==> src/rtl/cdctl_spi_master.sv <==
// SPI mode-0 master for cdctl register access: one header byte {write, addr}
// followed by cmd_len data bytes, plus a synchronised interrupt input.
module cdctl_spi_master #(
   parameter int unsigned CLK_DIV = 2
) (
   input  logic       clk,
   input  logic       reset,
   input  logic       cmd_valid,
   output logic       cmd_ready,
   input  logic       cmd_write,
   input  logic [6:0] cmd_addr,
   input  logic [7:0] cmd_len,
   input  logic [7:0] wr_data,
   input  logic       wr_valid,
   output logic       wr_ready,
   output logic [7:0] rd_data,
   output logic       rd_valid,
   output logic       done,
   output logic       busy,
   output logic       nss,
   output logic       sck,
   output logic       sdo,
   input  logic       sdi,
   input  logic       int_n,
   output logic       irq
);

   localparam int unsigned DIV_W = 8;
   localparam logic [DIV_W-1:0] DIV_LAST = DIV_W'(CLK_DIV - 1);

   typedef enum logic [2:0] {
      S_IDLE, S_SETUP, S_SHIFT, S_LOAD, S_HOLD, S_GAP
   } state_e;

   state_e           state_q, state_d;
   logic [DIV_W-1:0] div_q, div_d;
   logic [2:0]       bit_q, bit_d;
   logic [7:0]       byte_q, byte_d;
   logic [7:0]       tx_q, tx_d;
   logic [7:0]       rx_q, rx_d;
   logic [7:0]       rd_data_q, rd_data_d;
   logic             write_q, write_d;
   logic             hdr_q, hdr_d;
   logic             taken_q, taken_d;
   logic             pend_q, pend_d;
   logic             nss_q, nss_d;
   logic             sck_q, sck_d;
   logic             sdo_q, sdo_d;
   logic             cmd_ready_q, cmd_ready_d;
   logic             busy_q, busy_d;
   logic             wr_ready_q, wr_ready_d;
   logic             rd_valid_q, rd_valid_d;
   logic             done_q, done_d;
   logic             int_s1_q, int_s2_q, irq_q;

   // Next-state and output logic for the transaction sequencer
   always_comb begin
      state_d     = state_q;
      div_d       = div_q;
      bit_d       = bit_q;
      byte_d      = byte_q;
      tx_d        = tx_q;
      rx_d        = rx_q;
      write_d     = write_q;
      hdr_d       = hdr_q;
      taken_d     = taken_q;
      pend_d      = 1'b0;
      nss_d       = nss_q;
      sck_d       = sck_q;
      sdo_d       = sdo_q;
      wr_ready_d  = 1'b0;
      done_d      = 1'b0;
      // a read byte completed on the previous rising sck edge is published now
      rd_valid_d  = pend_q;
      rd_data_d   = pend_q ? rx_q : rd_data_q;

      case (state_q)
         S_IDLE: begin
            if (cmd_valid && cmd_ready_q) begin
               state_d = S_SETUP;
               nss_d   = 1'b0;
               tx_d    = {cmd_write, cmd_addr};
               sdo_d   = cmd_write;
               write_d = cmd_write;
               byte_d  = cmd_len;
               hdr_d   = 1'b1;
               div_d   = DIV_LAST;
            end
         end
         S_SETUP: begin
            if (div_q != '0) begin
               div_d = div_q - DIV_W'(1);
            end else begin
               state_d = S_SHIFT;
               sck_d   = 1'b1;
               bit_d   = 3'd7;
               rx_d    = {rx_q[6:0], sdi};
               div_d   = DIV_LAST;
            end
         end
         S_SHIFT: begin
            if (div_q != '0) begin
               div_d = div_q - DIV_W'(1);
            end else begin
               div_d = DIV_LAST;
               if (sck_q) begin
                  // falling edge: present next bit, or spend the low phase in LOAD
                  sck_d = 1'b0;
                  if (bit_q != 3'd0) begin
                     sdo_d = tx_q[bit_q - 3'd1];
                  end else if (byte_q != 8'd0) begin
                     state_d = S_LOAD;
                     byte_d  = byte_q - 8'd1;
                     taken_d = 1'b0;
                     hdr_d   = 1'b0;
                  end
               end else if (bit_q == 3'd0) begin
                  state_d = S_HOLD;
               end else begin
                  // rising edge: sample sdi
                  bit_d = bit_q - 3'd1;
                  sck_d = 1'b1;
                  rx_d  = {rx_q[6:0], sdi};
                  if (bit_q == 3'd1 && !hdr_q && !write_q) begin
                     pend_d = 1'b1;
                  end
               end
            end
         end
         S_LOAD: begin
            if (div_q != '0) begin
               div_d = div_q - DIV_W'(1);
            end
            if (!taken_q) begin
               if (!write_q) begin
                  tx_d    = 8'h00;
                  sdo_d   = 1'b0;
                  taken_d = 1'b1;
               end else if (wr_valid) begin
                  tx_d       = wr_data;
                  sdo_d      = wr_data[7];
                  wr_ready_d = 1'b1;
                  taken_d    = 1'b1;
               end
            end else if (div_q == '0) begin
               state_d = S_SHIFT;
               sck_d   = 1'b1;
               bit_d   = 3'd7;
               rx_d    = {rx_q[6:0], sdi};
               div_d   = DIV_LAST;
            end
         end
         S_HOLD: begin
            if (div_q != '0) begin
               div_d = div_q - DIV_W'(1);
            end else begin
               state_d = S_GAP;
               nss_d   = 1'b1;
               sdo_d   = 1'b0;
               done_d  = 1'b1;
               div_d   = DIV_LAST;
            end
         end
         S_GAP: begin
            if (div_q != '0) begin
               div_d = div_q - DIV_W'(1);
            end else begin
               state_d = S_IDLE;
            end
         end
         default: begin
            state_d = S_IDLE;
         end
      endcase

      cmd_ready_d = (state_d == S_IDLE);
      busy_d      = (state_d != S_IDLE);
   end

   // Sequencer state and registered outputs
   always_ff @(posedge clk) begin
      if (reset) begin
         state_q     <= S_IDLE;
         div_q       <= '0;
         bit_q       <= 3'd0;
         byte_q      <= 8'd0;
         tx_q        <= 8'd0;
         rx_q        <= 8'd0;
         rd_data_q   <= 8'd0;
         write_q     <= 1'b0;
         hdr_q       <= 1'b0;
         taken_q     <= 1'b0;
         pend_q      <= 1'b0;
         nss_q       <= 1'b1;
         sck_q       <= 1'b0;
         sdo_q       <= 1'b0;
         cmd_ready_q <= 1'b1;
         busy_q      <= 1'b0;
         wr_ready_q  <= 1'b0;
         rd_valid_q  <= 1'b0;
         done_q      <= 1'b0;
      end else begin
         state_q     <= state_d;
         div_q       <= div_d;
         bit_q       <= bit_d;
         byte_q      <= byte_d;
         tx_q        <= tx_d;
         rx_q        <= rx_d;
         rd_data_q   <= rd_data_d;
         write_q     <= write_d;
         hdr_q       <= hdr_d;
         taken_q     <= taken_d;
         pend_q      <= pend_d;
         nss_q       <= nss_d;
         sck_q       <= sck_d;
         sdo_q       <= sdo_d;
         cmd_ready_q <= cmd_ready_d;
         busy_q      <= busy_d;
         wr_ready_q  <= wr_ready_d;
         rd_valid_q  <= rd_valid_d;
         done_q      <= done_d;
      end
   end

   // Two-flop synchroniser for int_n, inverted into a registered irq
   always_ff @(posedge clk) begin
      if (reset) begin
         int_s1_q <= 1'b1;
         int_s2_q <= 1'b1;
         irq_q    <= 1'b0;
      end else begin
         int_s1_q <= int_n;
         int_s2_q <= int_s1_q;
         irq_q    <= ~int_s2_q;
      end
   end

   assign cmd_ready = cmd_ready_q;
   assign busy      = busy_q;
   assign wr_ready  = wr_ready_q;
   assign rd_data   = rd_data_q;
   assign rd_valid  = rd_valid_q;
   assign done      = done_q;
   assign nss       = nss_q;
   assign sck       = sck_q;
   assign sdo       = sdo_q;
   assign irq       = irq_q;

endmodule

==> config.mk <==
export PLATFORM = asap7
export DESIGN_NAME = cdctl_spi_master
export DESIGN_NICKNAME = d
export VERILOG_FILES = /design/src/rtl/cdctl_spi_master.sv
export SDC_FILE = /design/constraint.sdc
export NUM_CORES = 1
export LEC_CHECK = 0
export BUFFER_PORTS_ARGS = -buffer_cell BUFx2_ASAP7_75t_R
export CAP_MARGIN = 20
export CORE_ASPECT_RATIO = 1.1
export CORE_MARGIN = 1.2
export CORE_UTILIZATION = 55
export CORNER = TC
export CTS_CLUSTER_SIZE = 8
export DETAILED_ROUTE_END_ITERATION = 6
export GPL_TIMING_DRIVEN = 0
export PLACE_DENSITY_LB_ADDON = 0.12
export SYNTH_ARGS = -nofsm -noshare
export SYNTH_HDL_FRONTEND = slang
export SYNTH_SLANG_ARGS = --single-unit
==> constraint.sdc <==
# times in ps, capacitances in fF
create_clock -name clk -period 820 [get_ports clk]
set_input_delay 0 -clock clk [delete_from_list [all_inputs] [get_ports clk]]
set_output_delay 0 -clock clk [all_outputs]
set_load 5 [all_outputs]
; Yosys cells after proc, flatten, opt, wreduce, memory -nomap -nowiden
; Index checks and enable logic that the tools add are counted.
[totals]
regBits = 61
input_bits = 30
output_inout_bits = 17
elab_cells = 159
[op_classes]
addsub = 3
order_cmp = 1
eq_ne = 20
mux = 75
bitwise_logic = 5
n_reduce_logical = 33
[op_table]
columns = op, count
row1 = 8-bit 2-to-1 mux, 20
row2 = 3-bit 2-to-1 mux, 17
row3 = 8-bit case mux with 2 select lines, 2
row4 = 8-bit case mux with 4 select lines, 1
row5 = 1-bit 2-to-1 mux, 26
row6 = 2-bit inequality test (second input constant), 13
row7 = 8-bit case mux with 3 select lines, 1
row8 = 3-bit case mux with 6 select lines, 1
row9 = 8-bit nonzero test, 2
row10 = 8-bit by 1-bit subtractor with 8-bit output (second input constant), 2
row11 = 5-bit AND reduction, 2
row12 = 3-bit zero test, 3
row13 = 3-bit case mux with 3 select lines, 1
row14 = 3-bit nonzero test, 3
row15 = 8-bit zero test, 1
row16 = 8-bit AND reduction, 1
row17 = 2-bit nonzero test, 4
row18 = 4-bit nonzero test, 2
row19 = 7-bit AND reduction, 1
row20 = 3-bit by 1-bit == test with 1-bit output (second input constant), 2
row21 = 3-bit by 2-bit == test with 1-bit output (second input constant), 2
row22 = 3-bit == test (second input constant), 2
row23 = 1-bit case mux with 2 select lines, 3
row24 = 6-bit AND reduction, 1
row25 = 16 further kinds, 24

; Longest topological paths before layout
; Gate-level depths: netlist of the first run.
[depth]
word_depth = 7
ltp_mapped = 8
mapped_depth_nobuf = 6

; Least setup slack after synthesis of the first run
; No wires, ideal clock.
[synth_path]
kind = register to register
from = register div_q[0]
to = register byte_q[6]
setup_time_ps = 17.3
arrival_time_ps = 279.1
required_ps = 802.7
slack_ps = 523.5
path_stages_with_launch = 9
n_path_buf = 3
period_less_slack_ps = 296.5
cell_sequence = DFFHQNx1 AND3x1 BUFx6f AND3x4 AO32x1 BUFx3 BUFx3 AO21x1 AND2x2
[synth_between]
elab_chain_len = 3
[synth_rtl]
columns = item, line_no
row1 = "start, declared", 36  ; logic [DIV_W-1:0] div_q, div_d;
row2 = "start signal, assigned", 204  ; div_q <= div_d;
row3 = 8-bit nonzero test, 102  ; if (div_q != '0) begin
row4 = 2-bit inequality test (no line), n/a
row5 = 6-bit AND reduction (no line), n/a
row6 = "end signal, assigned", 206  ; byte_q <= byte_d;
row7 = "end, declared", 38  ; logic [7:0] byte_q, byte_d;
; No other way between the ends.
; A chain may end at the register's enable or synchronous reset.

; Final worst setup path of the first run
[layout_path]
from = register state_q[1]
to = register byte_q[2]
[layout_between]
elab_chain_len = 3
word_cells_on_any_way = 10
classes_between = eq/ne: 6 / mux: 1 / reduce/logical: 3
[layout_rtl]
columns = item, line_no
row1 = "start, declared", 35  ; state_e state_q, state_d;
row2 = "start signal, assigned", 203  ; state_q <= state_d;
row3 = 3-bit by 2-bit == test with 1-bit output or 3-bit zero test (tied branches), 77  ; case (state_q)
row4 = 2-bit inequality test (no line) or 2-bit nonzero test (tied branches), n/a
row5 = 6-bit AND reduction (no line), n/a
; Several ways; a longest one is shown, not always the timed one.

==> results of run 1 <==
how the worst min path moves through the flow:
stage | end | slack, ps | cells after the start
6_report | byte_q[6]$_SDFFE_PP0P_ | 3 | 5
2_1_floorplan | wr_ready$_SDFF_PP0_ | 10 | 1
5_1_grt | tx_q[7]$_SDFFE_PP0P_ | 0.07 | 4
3_5_place_dp | int_s1_q$_SDFF_PP1_ | 27 | 2
3_3_place_gp | int_s1_q$_SDFF_PP1_ | 26 | 2
4_1_cts | byte_q[5]$_SDFFE_PP0P_ | 1 | 4
final cells by class:
type,count,area (um^2)
buffer,33,2.71
clock buffer,12,1.18
clock inverter,4,0.642
fill,468,24.2
inverter,40,1.75
multi-input combinational,247,25.0
sequential,61,17.8
tap,70,2.04
timing repair buffer,100,7.29
repair_timing:
| action | 4_1_cts | 5_1_grt |
|---|---|---|
| endpoints found under the hold margin | 35 | 2 |
| setup buffers | 0 | 0 |
| hold buffers | 53 | 2 |
| endpoints found under the setup margin | 0 | 0 |
layer usage:
metal / part of all wire, % / global-route usage [%] / vias to the layer above
M4: 9.9 / 2.50 / 32
M2: 39 / 20.1 / 2079
M7: 0 / 0 / -
M5: 3.0 / 2.81 / 0
M1: - / - / 1548
M6: 0 / 0 / 0
M3: 48 / 17.1 / 203
kinds of logic (layout without fill, tap and decap cells):
group                     Yosys count  count (layout)
and+or+nand+nor                   123             123
AOI/OAI and AO/OA                 122             122
buffers and inverters              73             189
DFF                                61              61
xor gates and xnor gates            2               2
critical path, cell delays in order, from the launching register on:
cell and delay [ps]:
DFFHQNx1 73, INVx1 21, BUFx2 37, NAND2x1 33, BUFx2 44, BUFx2 44
AO21x1 28, NAND2x1 11, AOI21x1 11, BUFx2 21
metrics by stage:
step / util (%) / std cells / hold slack, ps
finish: 70.7 / 567 / 3.23
global route: 70.7 / 567 / 0.0729
CTS: 70.5 / 565 / 1.07
detailed placement: 63.7 / 496 / 26.5
global placement: 63.7 / 496 / 26.3
floorplan: - / 381 / 9.57
state kept, by name, summed over array words and instances (netlist names), 3 cells and up:
register / cells
bit_q: 3
byte_q: 8
div_q: 8
rd_data: 8
rx_q: 8
state_q: 3
tx_q: 8
cells in the mapped netlist, types with 2 or more instances:
library cell | n | area share, %
NAND2x1 | 31 | 5.7
OR3x1 | 8 | 1.5
OAI21x1 | 9 | 2.2
NAND3x1 | 4 | 1.4
DFFHQNx1 | 61 | 38
AO32x1 | 5 | 1.2
XNOR2x2 | 2 | 0.68
OA21x2 | 16 | 3.5
BUFx2 | 28 | 4.3
NOR2x1 | 14 | 2.6
AO221x1 | 3 | 0.92
AND4x1 | 9 | 1.9
AO21x1 | 39 | 7.2
OR2x2 | 9 | 1.7
INVx1 | 40 | 3.7
BUFx3 | 3 | 0.55
AND2x2 | 11 | 2.0
OA211x2 | 36 | 8.9
AOI21x1 | 8 | 2.0
AND3x1 | 31 | 5.7
OR4x1 | 2 | 0.43
AOI211x1 | 3 | 1.1
OA22x2 | 2 | 0.62
report_power, final:
part / switching, mW / internal (mW)
clock: 0.0377 / 0.0267
sequential: 0.0182 / 0.133
combinational: 0.159 / 0.152
total: 0.215 / 0.312
==> flow_summary.toml, run 1 <==
[clock_network]
clk_latency_ps = 65
cts_resized = 0
cts_made_buffers = 9
cts_tree = "built"
cts-root-buf = "BUFx2"
clk_pin_slew_ps = 37
clock_tree.buffer_depth = 2
clkSinkCount = 61
cts_max_level = 3

[logic_synthesis]
synth_simple_gate_area_share_pct = 24.2
ys_seq_area_share_pct = 37.6
synth_area_per_cell_um2 = 0.124
synth_compound_area_share_pct = 28.1
yosysUniqueCellTypes = 30
synthXorXnorAreaFrac_pct = 0.678
syn-cell-area_um2 = 47.3
postSynthCellCount = 381
ys_warn_count = 1
yosys.area_share.adder_pct = 0
synthFlopType = "DFFHQNx1"
async_reset_ff_share_pct = 0
synth_comb_area_leader = "compound AO/OA/AOI/OAI gates"
synth_nets = 411
synth-seq-cells = 61

[sta]
worstMarginPinSlew_ps = 63.8
fmax_ghz = 2.95
grt_setup_unrepaired = "false"
slew_viol_final = 0
hold_violations = 0
tns_ps = 0
finalSetupViolCount = 0
relSlewSlack_pct = 80.1
skew_ps = 6.08
fin_crit_ps = 339
fin_ws_ps = 481
min_period_over_period_pct = 41.3

[outcome]
status = "finished, final reports clean"

[worst_setup_path]
cp.arrival_ps = 391
r2r_cells = 9
crit_fanout = 10
r2r_slack_ps = 481
worstSetupPathType = "flip-flop to flip-flop"
cp.required_ps = 872
reg2reg_from = "state_q[1]$_SDFF_PP0_"
worstSetupEndpointType = "flip-flop"
startpoint = "state_q[1]$_SDFF_PP0_"
cp-start-kind = "flip-flop"
crit_end = "byte_q[2]$_SDFFE_PP0P_"
r2r-end = "byte_q[2]$_SDFFE_PP0P_"

[global_route]
grt_usage_pct = 8.71
grt_max_degree = 13
grt_pass1_vias = 3520
grt-ovfl-total = 0
grt_first_pass_wirelength_um = 1580

[finish]
final_cell_mix = "137 x BUFx2, 61 x DFFHQNx1, 40 x INVx1"
antenna_cells = 0
area_delta_synth_final_pct = 23.6
final_common_cell = "BUFx2"
fin_area_um2 = 58.5
drive_gt1_share_pct = 45.7
finalNetCount = 522

[route]
dr_total_vias = 3862
wirelength_m2_um = 378
drt_iter0_markers = 96
wl_m4_um = 95
avgRoutedWirePerCell_um = 1.70
route.m3.wl_um = 461
drtPass1Iterations = 4
postRouteAntennaNets = 0
viasPerCell = 6.81
routed_wl_um = 964
drc = 0

[place]
gp_congestion = 0.546
dpl-instance-area_um2 = 52.6
dp_hpwl_um = 685
place_ws_ps = 506
io_buffers = 45

[floorplan]
placementRows = 35
core_um2 = 82.7
die_w_um = 11.2
pin_count = 47
start_util_pct = 57.2
die_h_um = 12.1
die-area_um2 = 136

[power_and_ir_drop]
total_power_uw = 526
peakVddDrop_mv = 2.75
p_per_area_mw_per_mm2 = 9010
p_leak_nw = 52.2

[run]
cap_violations = 0

[worst_hold_path]
hold_path.class = "input pin to flip-flop"
min_from = "cmd_len[6]"
(Power assumes the default switching activity.)
==> run 2: changes to the inputs <==
==> constraint.sdc (replaced) <==
# times in ps, capacitances in fF
create_clock -name clk -period 332 [get_ports clk]
set_input_delay 0 -clock clk [delete_from_list [all_inputs] [get_ports clk]]
set_output_delay 0 -clock clk [all_outputs]
set_load 5 [all_outputs]
==> flow_summary.toml, run 2 (synthesis gave the netlist of run 1 again) <==
[route]
drtPass1Iterations = 4
drc = 0
routed_wl_um = 965
viasPerCell = 6.84
avgRoutedWirePerCell_um = 1.70
dr_total_vias = 3872
drt_iter0_markers = 119
postRouteAntennaNets = 0

[worst_setup_path]
crit_fanout = 10
crit_buf_inv = 4
reg2reg_from = "state_q[1]$_SDFF_PP0_"
path_common_cell = "BUFx2"
worstSetupPathType = "flip-flop to flip-flop"
cp.required_ps = 381
startpoint = "state_q[1]$_SDFF_PP0_"
crit_chain = "INVx1 -> BUFx2 -> NAND2x1 -> BUFx2 -> BUFx2 -> AO21x1 -> NAND2x1 -> AOI21x1"
critPathTopFamily = "buffers and inverters"
cp-start-kind = "flip-flop"
worstSetupEndpointType = "flip-flop"
max_stage_delay_ps = 72
cp.arrival_ps = 368
slowest_stage = "DFFHQNx1"

[clock_network]
post-cts-setup-buffers = 0
clkSinkCount = 61
clk_latency_ps = 65
clk_pin_slew_ps = 37
clock_tree.buffer_depth = 2
cts_made_buffers = 9
cts-root-buf = "BUFx2"
cts_max_level = 3
cts_tree = "built"

[finish]
final_common_cell = "BUFx2"
area_delta_synth_final_pct = 23.5
final_cells = 566
antenna_cells = 0
finalNetCount = 521
final_cell_mix = "136 x BUFx2, 60 x DFFHQNx1, 40 x INVx1"
drive_gt1_share_pct = 45.8
num-fill-cells = 467

[power_and_ir_drop]
pwr-share-clk_pct = 12.2
pwr-share-seq_pct = 28.7
pwr-share-comb_pct = 59.1
p_leak_nw = 52.2
switchingPower_uw = 531
peakVddDrop_mv = 6.80
p_per_area_mw_per_mm2 = 22300
p_int_uw = 769
switching_share_pct = 40.8

[sta]
relSlewSlack_pct = 80.3
fin_crit_ps = 319
tns_ps = 0
slew_viol_final = 0
hold_violations = 0
grt_setup_unrepaired = "false"
finalSetupViolCount = 0
skew_ps = 6.20
worstMarginPinSlew_ps = 63.1
min_period_over_period_pct = 96.1
fmax_ghz = 3.14

[global_route]
grt-ovfl-total = 0
grt_pass1_vias = 3518
grt_max_degree = 13
grt_usage_pct = 8.70
grt_first_pass_wirelength_um = 1580

[floorplan]
start_util_pct = 57.2
die-area_um2 = 136
pin_count = 47
placementRows = 35
die_h_um = 12.1
die_w_um = 11.2
core_um2 = 82.7

[place]
gp_congestion = 0.546
io_buffers = 45
dp_cells = 496
dp_hpwl_um = 685

[outcome]
status = "finished, final reports clean"

[worst_hold_path]
min_from = "cmd_write"
hold_path.class = "input pin to flip-flop"

[run]
cap_violations = 0
[run 2: metrics by stage]
step	setup WS [ps]	total power [mW]	cell area, um^2	hold WS, ps	utilization [%]
floorplan	35.5	1.05	47.3	9.57	-
global placement	18.8	1.12	52.6	26.3	63.7
detailed placement	18.0	1.13	52.6	26.5	63.7
CTS	7.79	1.29	58.2	1.07	70.4
global route	1.14	1.34	58.4	0.0729	70.6
finish	13.1	1.30	58.4	4.23	70.6
[run 2: path summary, 6_finish.rpt]
kind | cells after the start | to | slack, ps
worst max-delay path | 8 | byte_q[2]$_SDFFE_PP0P_ | 13
worst min-delay path | 4 | tx_q[7]$_SDFFE_PP0P_ | 4
worst max register to register | 8 | byte_q[2]$_SDFFE_PP0P_ | 13
worst min register to register | 1 | int_s2_q$_SDFF_PP1_ | 45
[run 2: final cells by class]
cell class	count	area (um^2)	area share [%]
multi-input cells	247	25.0	42.9
flip-flops and latches	61	17.8	30.5
repair buffers	99	7.22	12.4
plain buffers	33	2.71	4.64
well taps	70	2.04	3.50
inverters	40	1.75	3.00
clock buffers	12	1.18	2.02
clock inverters	4	0.642	1.10
[run 2: per-layer routing]
metal	share of wire (%)	global-route usage (%)	vias up	routed length, um
M1	-	-	1546	-
M6	0	0	0	0
M5	3.0	2.81	0	29
M2	39	20.0	2078	374
M3	48	17.1	219	461
M7	0	0	-	0
M4	10	2.50	29	99
[run 2: timing repair]
item	4_1_cts	5_1_grt
endpoints found under the setup margin	0	1
resized for setup	0	1
hold buffers	52	2
endpoints found under the hold margin	35	2
[run 2: power by group through the flow]
stage	registers (mW)	clock network [mW]	logic, mW
after floorplan	0.378	0	0.668
after global placement	0.383	0	0.740
after detailed placement	0.384	0	0.746
after CTS	0.373	0.159	0.763
after global routing	0.377	0.166	0.797
final	0.373	0.159	0.768
[run 2: tightest hold or removal path: cells and delay by family]
family / cells / cell delay, ps
AOI/OAI and AO/OA: 2 / 52
buffers and inverters: 2 / 35
==> run 3: changes to the inputs <==
--- a/config.mk
+++ b/config.mk
@@ -11,6 +11,7 @@
 export CORE_MARGIN = 1.2
 export CORE_UTILIZATION = 55
 export CORNER = TC
+export CTS_BUF_LIST = BUFx4_ASAP7_75t_R
 export CTS_CLUSTER_SIZE = 8
 export DETAILED_ROUTE_END_ITERATION = 6
 export GPL_TIMING_DRIVEN = 0
==> flow_summary.toml, run 3 (synthesis gave the netlist of run 1 again) <==
[floorplan]
start_util_pct = 57.2
pin_count = 47
die_h_um = 12.1
core_um2 = 82.7
die_w_um = 11.2
die-area_um2 = 136
placementRows = 35

[route]
routed_wl_um = 950
dr_total_vias = 3749
drtPass1Iterations = 4
postRouteAntennaNets = 0
avgRoutedWirePerCell_um = 1.72
drc = 0
viasPerCell = 6.79
drt_iter0_markers = 130

[sta]
fin_ws_ps = 11.9
hold_violations = 0
fmax_ghz = 3.12
holdWs_ps = 0.662
fin_crit_ps = 320
skew_ps = 4.45
relSlewSlack_pct = 80.1
finalSetupViolCount = 0
tns_ps = 0
worstMarginPinSlew_ps = 63.7
grt_setup_unrepaired = "false"
min_period_over_period_pct = 96.4
slew_viol_final = 0

[place]
dpl-instance-area_um2 = 52.6
place_ws_ps = 18.0
io_buffers = 45
dp_cells = 496
dp_hpwl_um = 685
gp_congestion = 0.546

[global_route]
grt-ovfl-total = 0
grt_max_degree = 13
grt_usage_pct = 8.59
grt_first_pass_wirelength_um = 1550
grt_pass1_vias = 3430

[worst_setup_path]
max_stage_delay_ps = 73
worstSetupEndpointType = "flip-flop"
slowest_stage = "DFFHQNx2"
crit_buf_inv = 3
path_common_cell = "BUFx2"
cp.arrival_ps = 380
crit_chain = "AND3x1 -> BUFx6f -> AND3x4 -> AND4x2 -> OAI21x1 -> BUFx2 -> OA211x2 -> BUFx2"
worstSetupPathType = "flip-flop to flip-flop"
cp.required_ps = 391
cp-start-kind = "flip-flop"
critPathTopFamily = "simple AND/OR/NAND/NOR gates"
crit_fanout = 10

[clock_network]
clk_latency_ps = 64
cts_tree = "built"
clk_pin_slew_ps = 23
post-cts-setup-buffers = 0
cts_made_buffers = 9
cts_max_level = 3
cts-root-buf = "BUFx4"
clkSinkCount = 61
clock_tree.buffer_depth = 2

[finish]
area_delta_synth_final_pct = 21.1
final_cell_mix = "113 x BUFx2, 60 x DFFHQNx1, 40 x INVx1"
drive_gt1_share_pct = 44.2
finalNetCount = 507
antenna_cells = 0
post-route-util_pct = 69.3
fin_area_um2 = 57.3
final_common_cell = "BUFx2"
final_cells = 552

[power_and_ir_drop]
p_per_area_mw_per_mm2 = 22500
p_leak_nw = 51.1
peakVddDrop_mv = 6.65
total_power_mw = 1.29

[run]
cap_violations = 0

[outcome]
status = "finished, final reports clean"

[worst_hold_path]
hold_path.class = "input pin to flip-flop"
run 3: what timing repair did:
action | 4_1_cts | 5_1_grt
gates resized for setup | 0 | 1
setup endpoints to repair | 0 | 1
hold buffers | 39 | 1
hold endpoints to repair | 31 | 1
run 3: final cells by class:
cell class                 count  area [um^2]
buffer                        33         2.71
clock buffer                   9        0.919
clock inverter                 7        0.816
fill                         475         25.4
inverter                      40         1.75
multi-input combinational    247         25.0
sequential                    61         17.8
tap                           70         2.04
timing repair buffer          85         6.20
run 3: report_power, final:
group          switching [mW]  internal, mW  leakage [nW]
Sequential             0.0451         0.329          13.6
Combinational           0.391         0.372          35.7
Clock                  0.0939        0.0590          1.78
Total                   0.530         0.760          51.1
run 3: worst paths after layout:
| check | to | from | slack, ps | cells past startpoint |
|---|---|---|---|---|
| setup / recovery | rx_q[0]$_SDFFE_PP0P_ | div_q[0]$_SDFFE_PP0P_ | 12 | 8 |
| hold / removal | nss$_SDFFE_PP1P_ | cmd_valid | 0.7 | 4 |
| setup reg to reg | rx_q[0]$_SDFFE_PP0P_ | div_q[0]$_SDFFE_PP0P_ | 12 | 8 |
| hold reg to reg | int_s2_q$_SDFF_PP1_ | int_s1_q$_SDFF_PP1_ | 46 | 1 |
run 3: worst register-to-register path, stage by stage, from the launching register on:
cell and delay (ps):
DFFHQNx2 73, AND3x1 34, BUFx6f 22, AND3x4 35, AND4x2 44, OAI21x1 16
BUFx2 34, OA211x2 39, BUFx2 20
run 3: routing by layer:
metal / GRT usage [%] / wire (um)
M7: 0 / 0
M6: 0 / 0
M5: 2.63 / 27
M4: 3.01 / 100
M3: 16.4 / 450
M2: 20.0 / 371
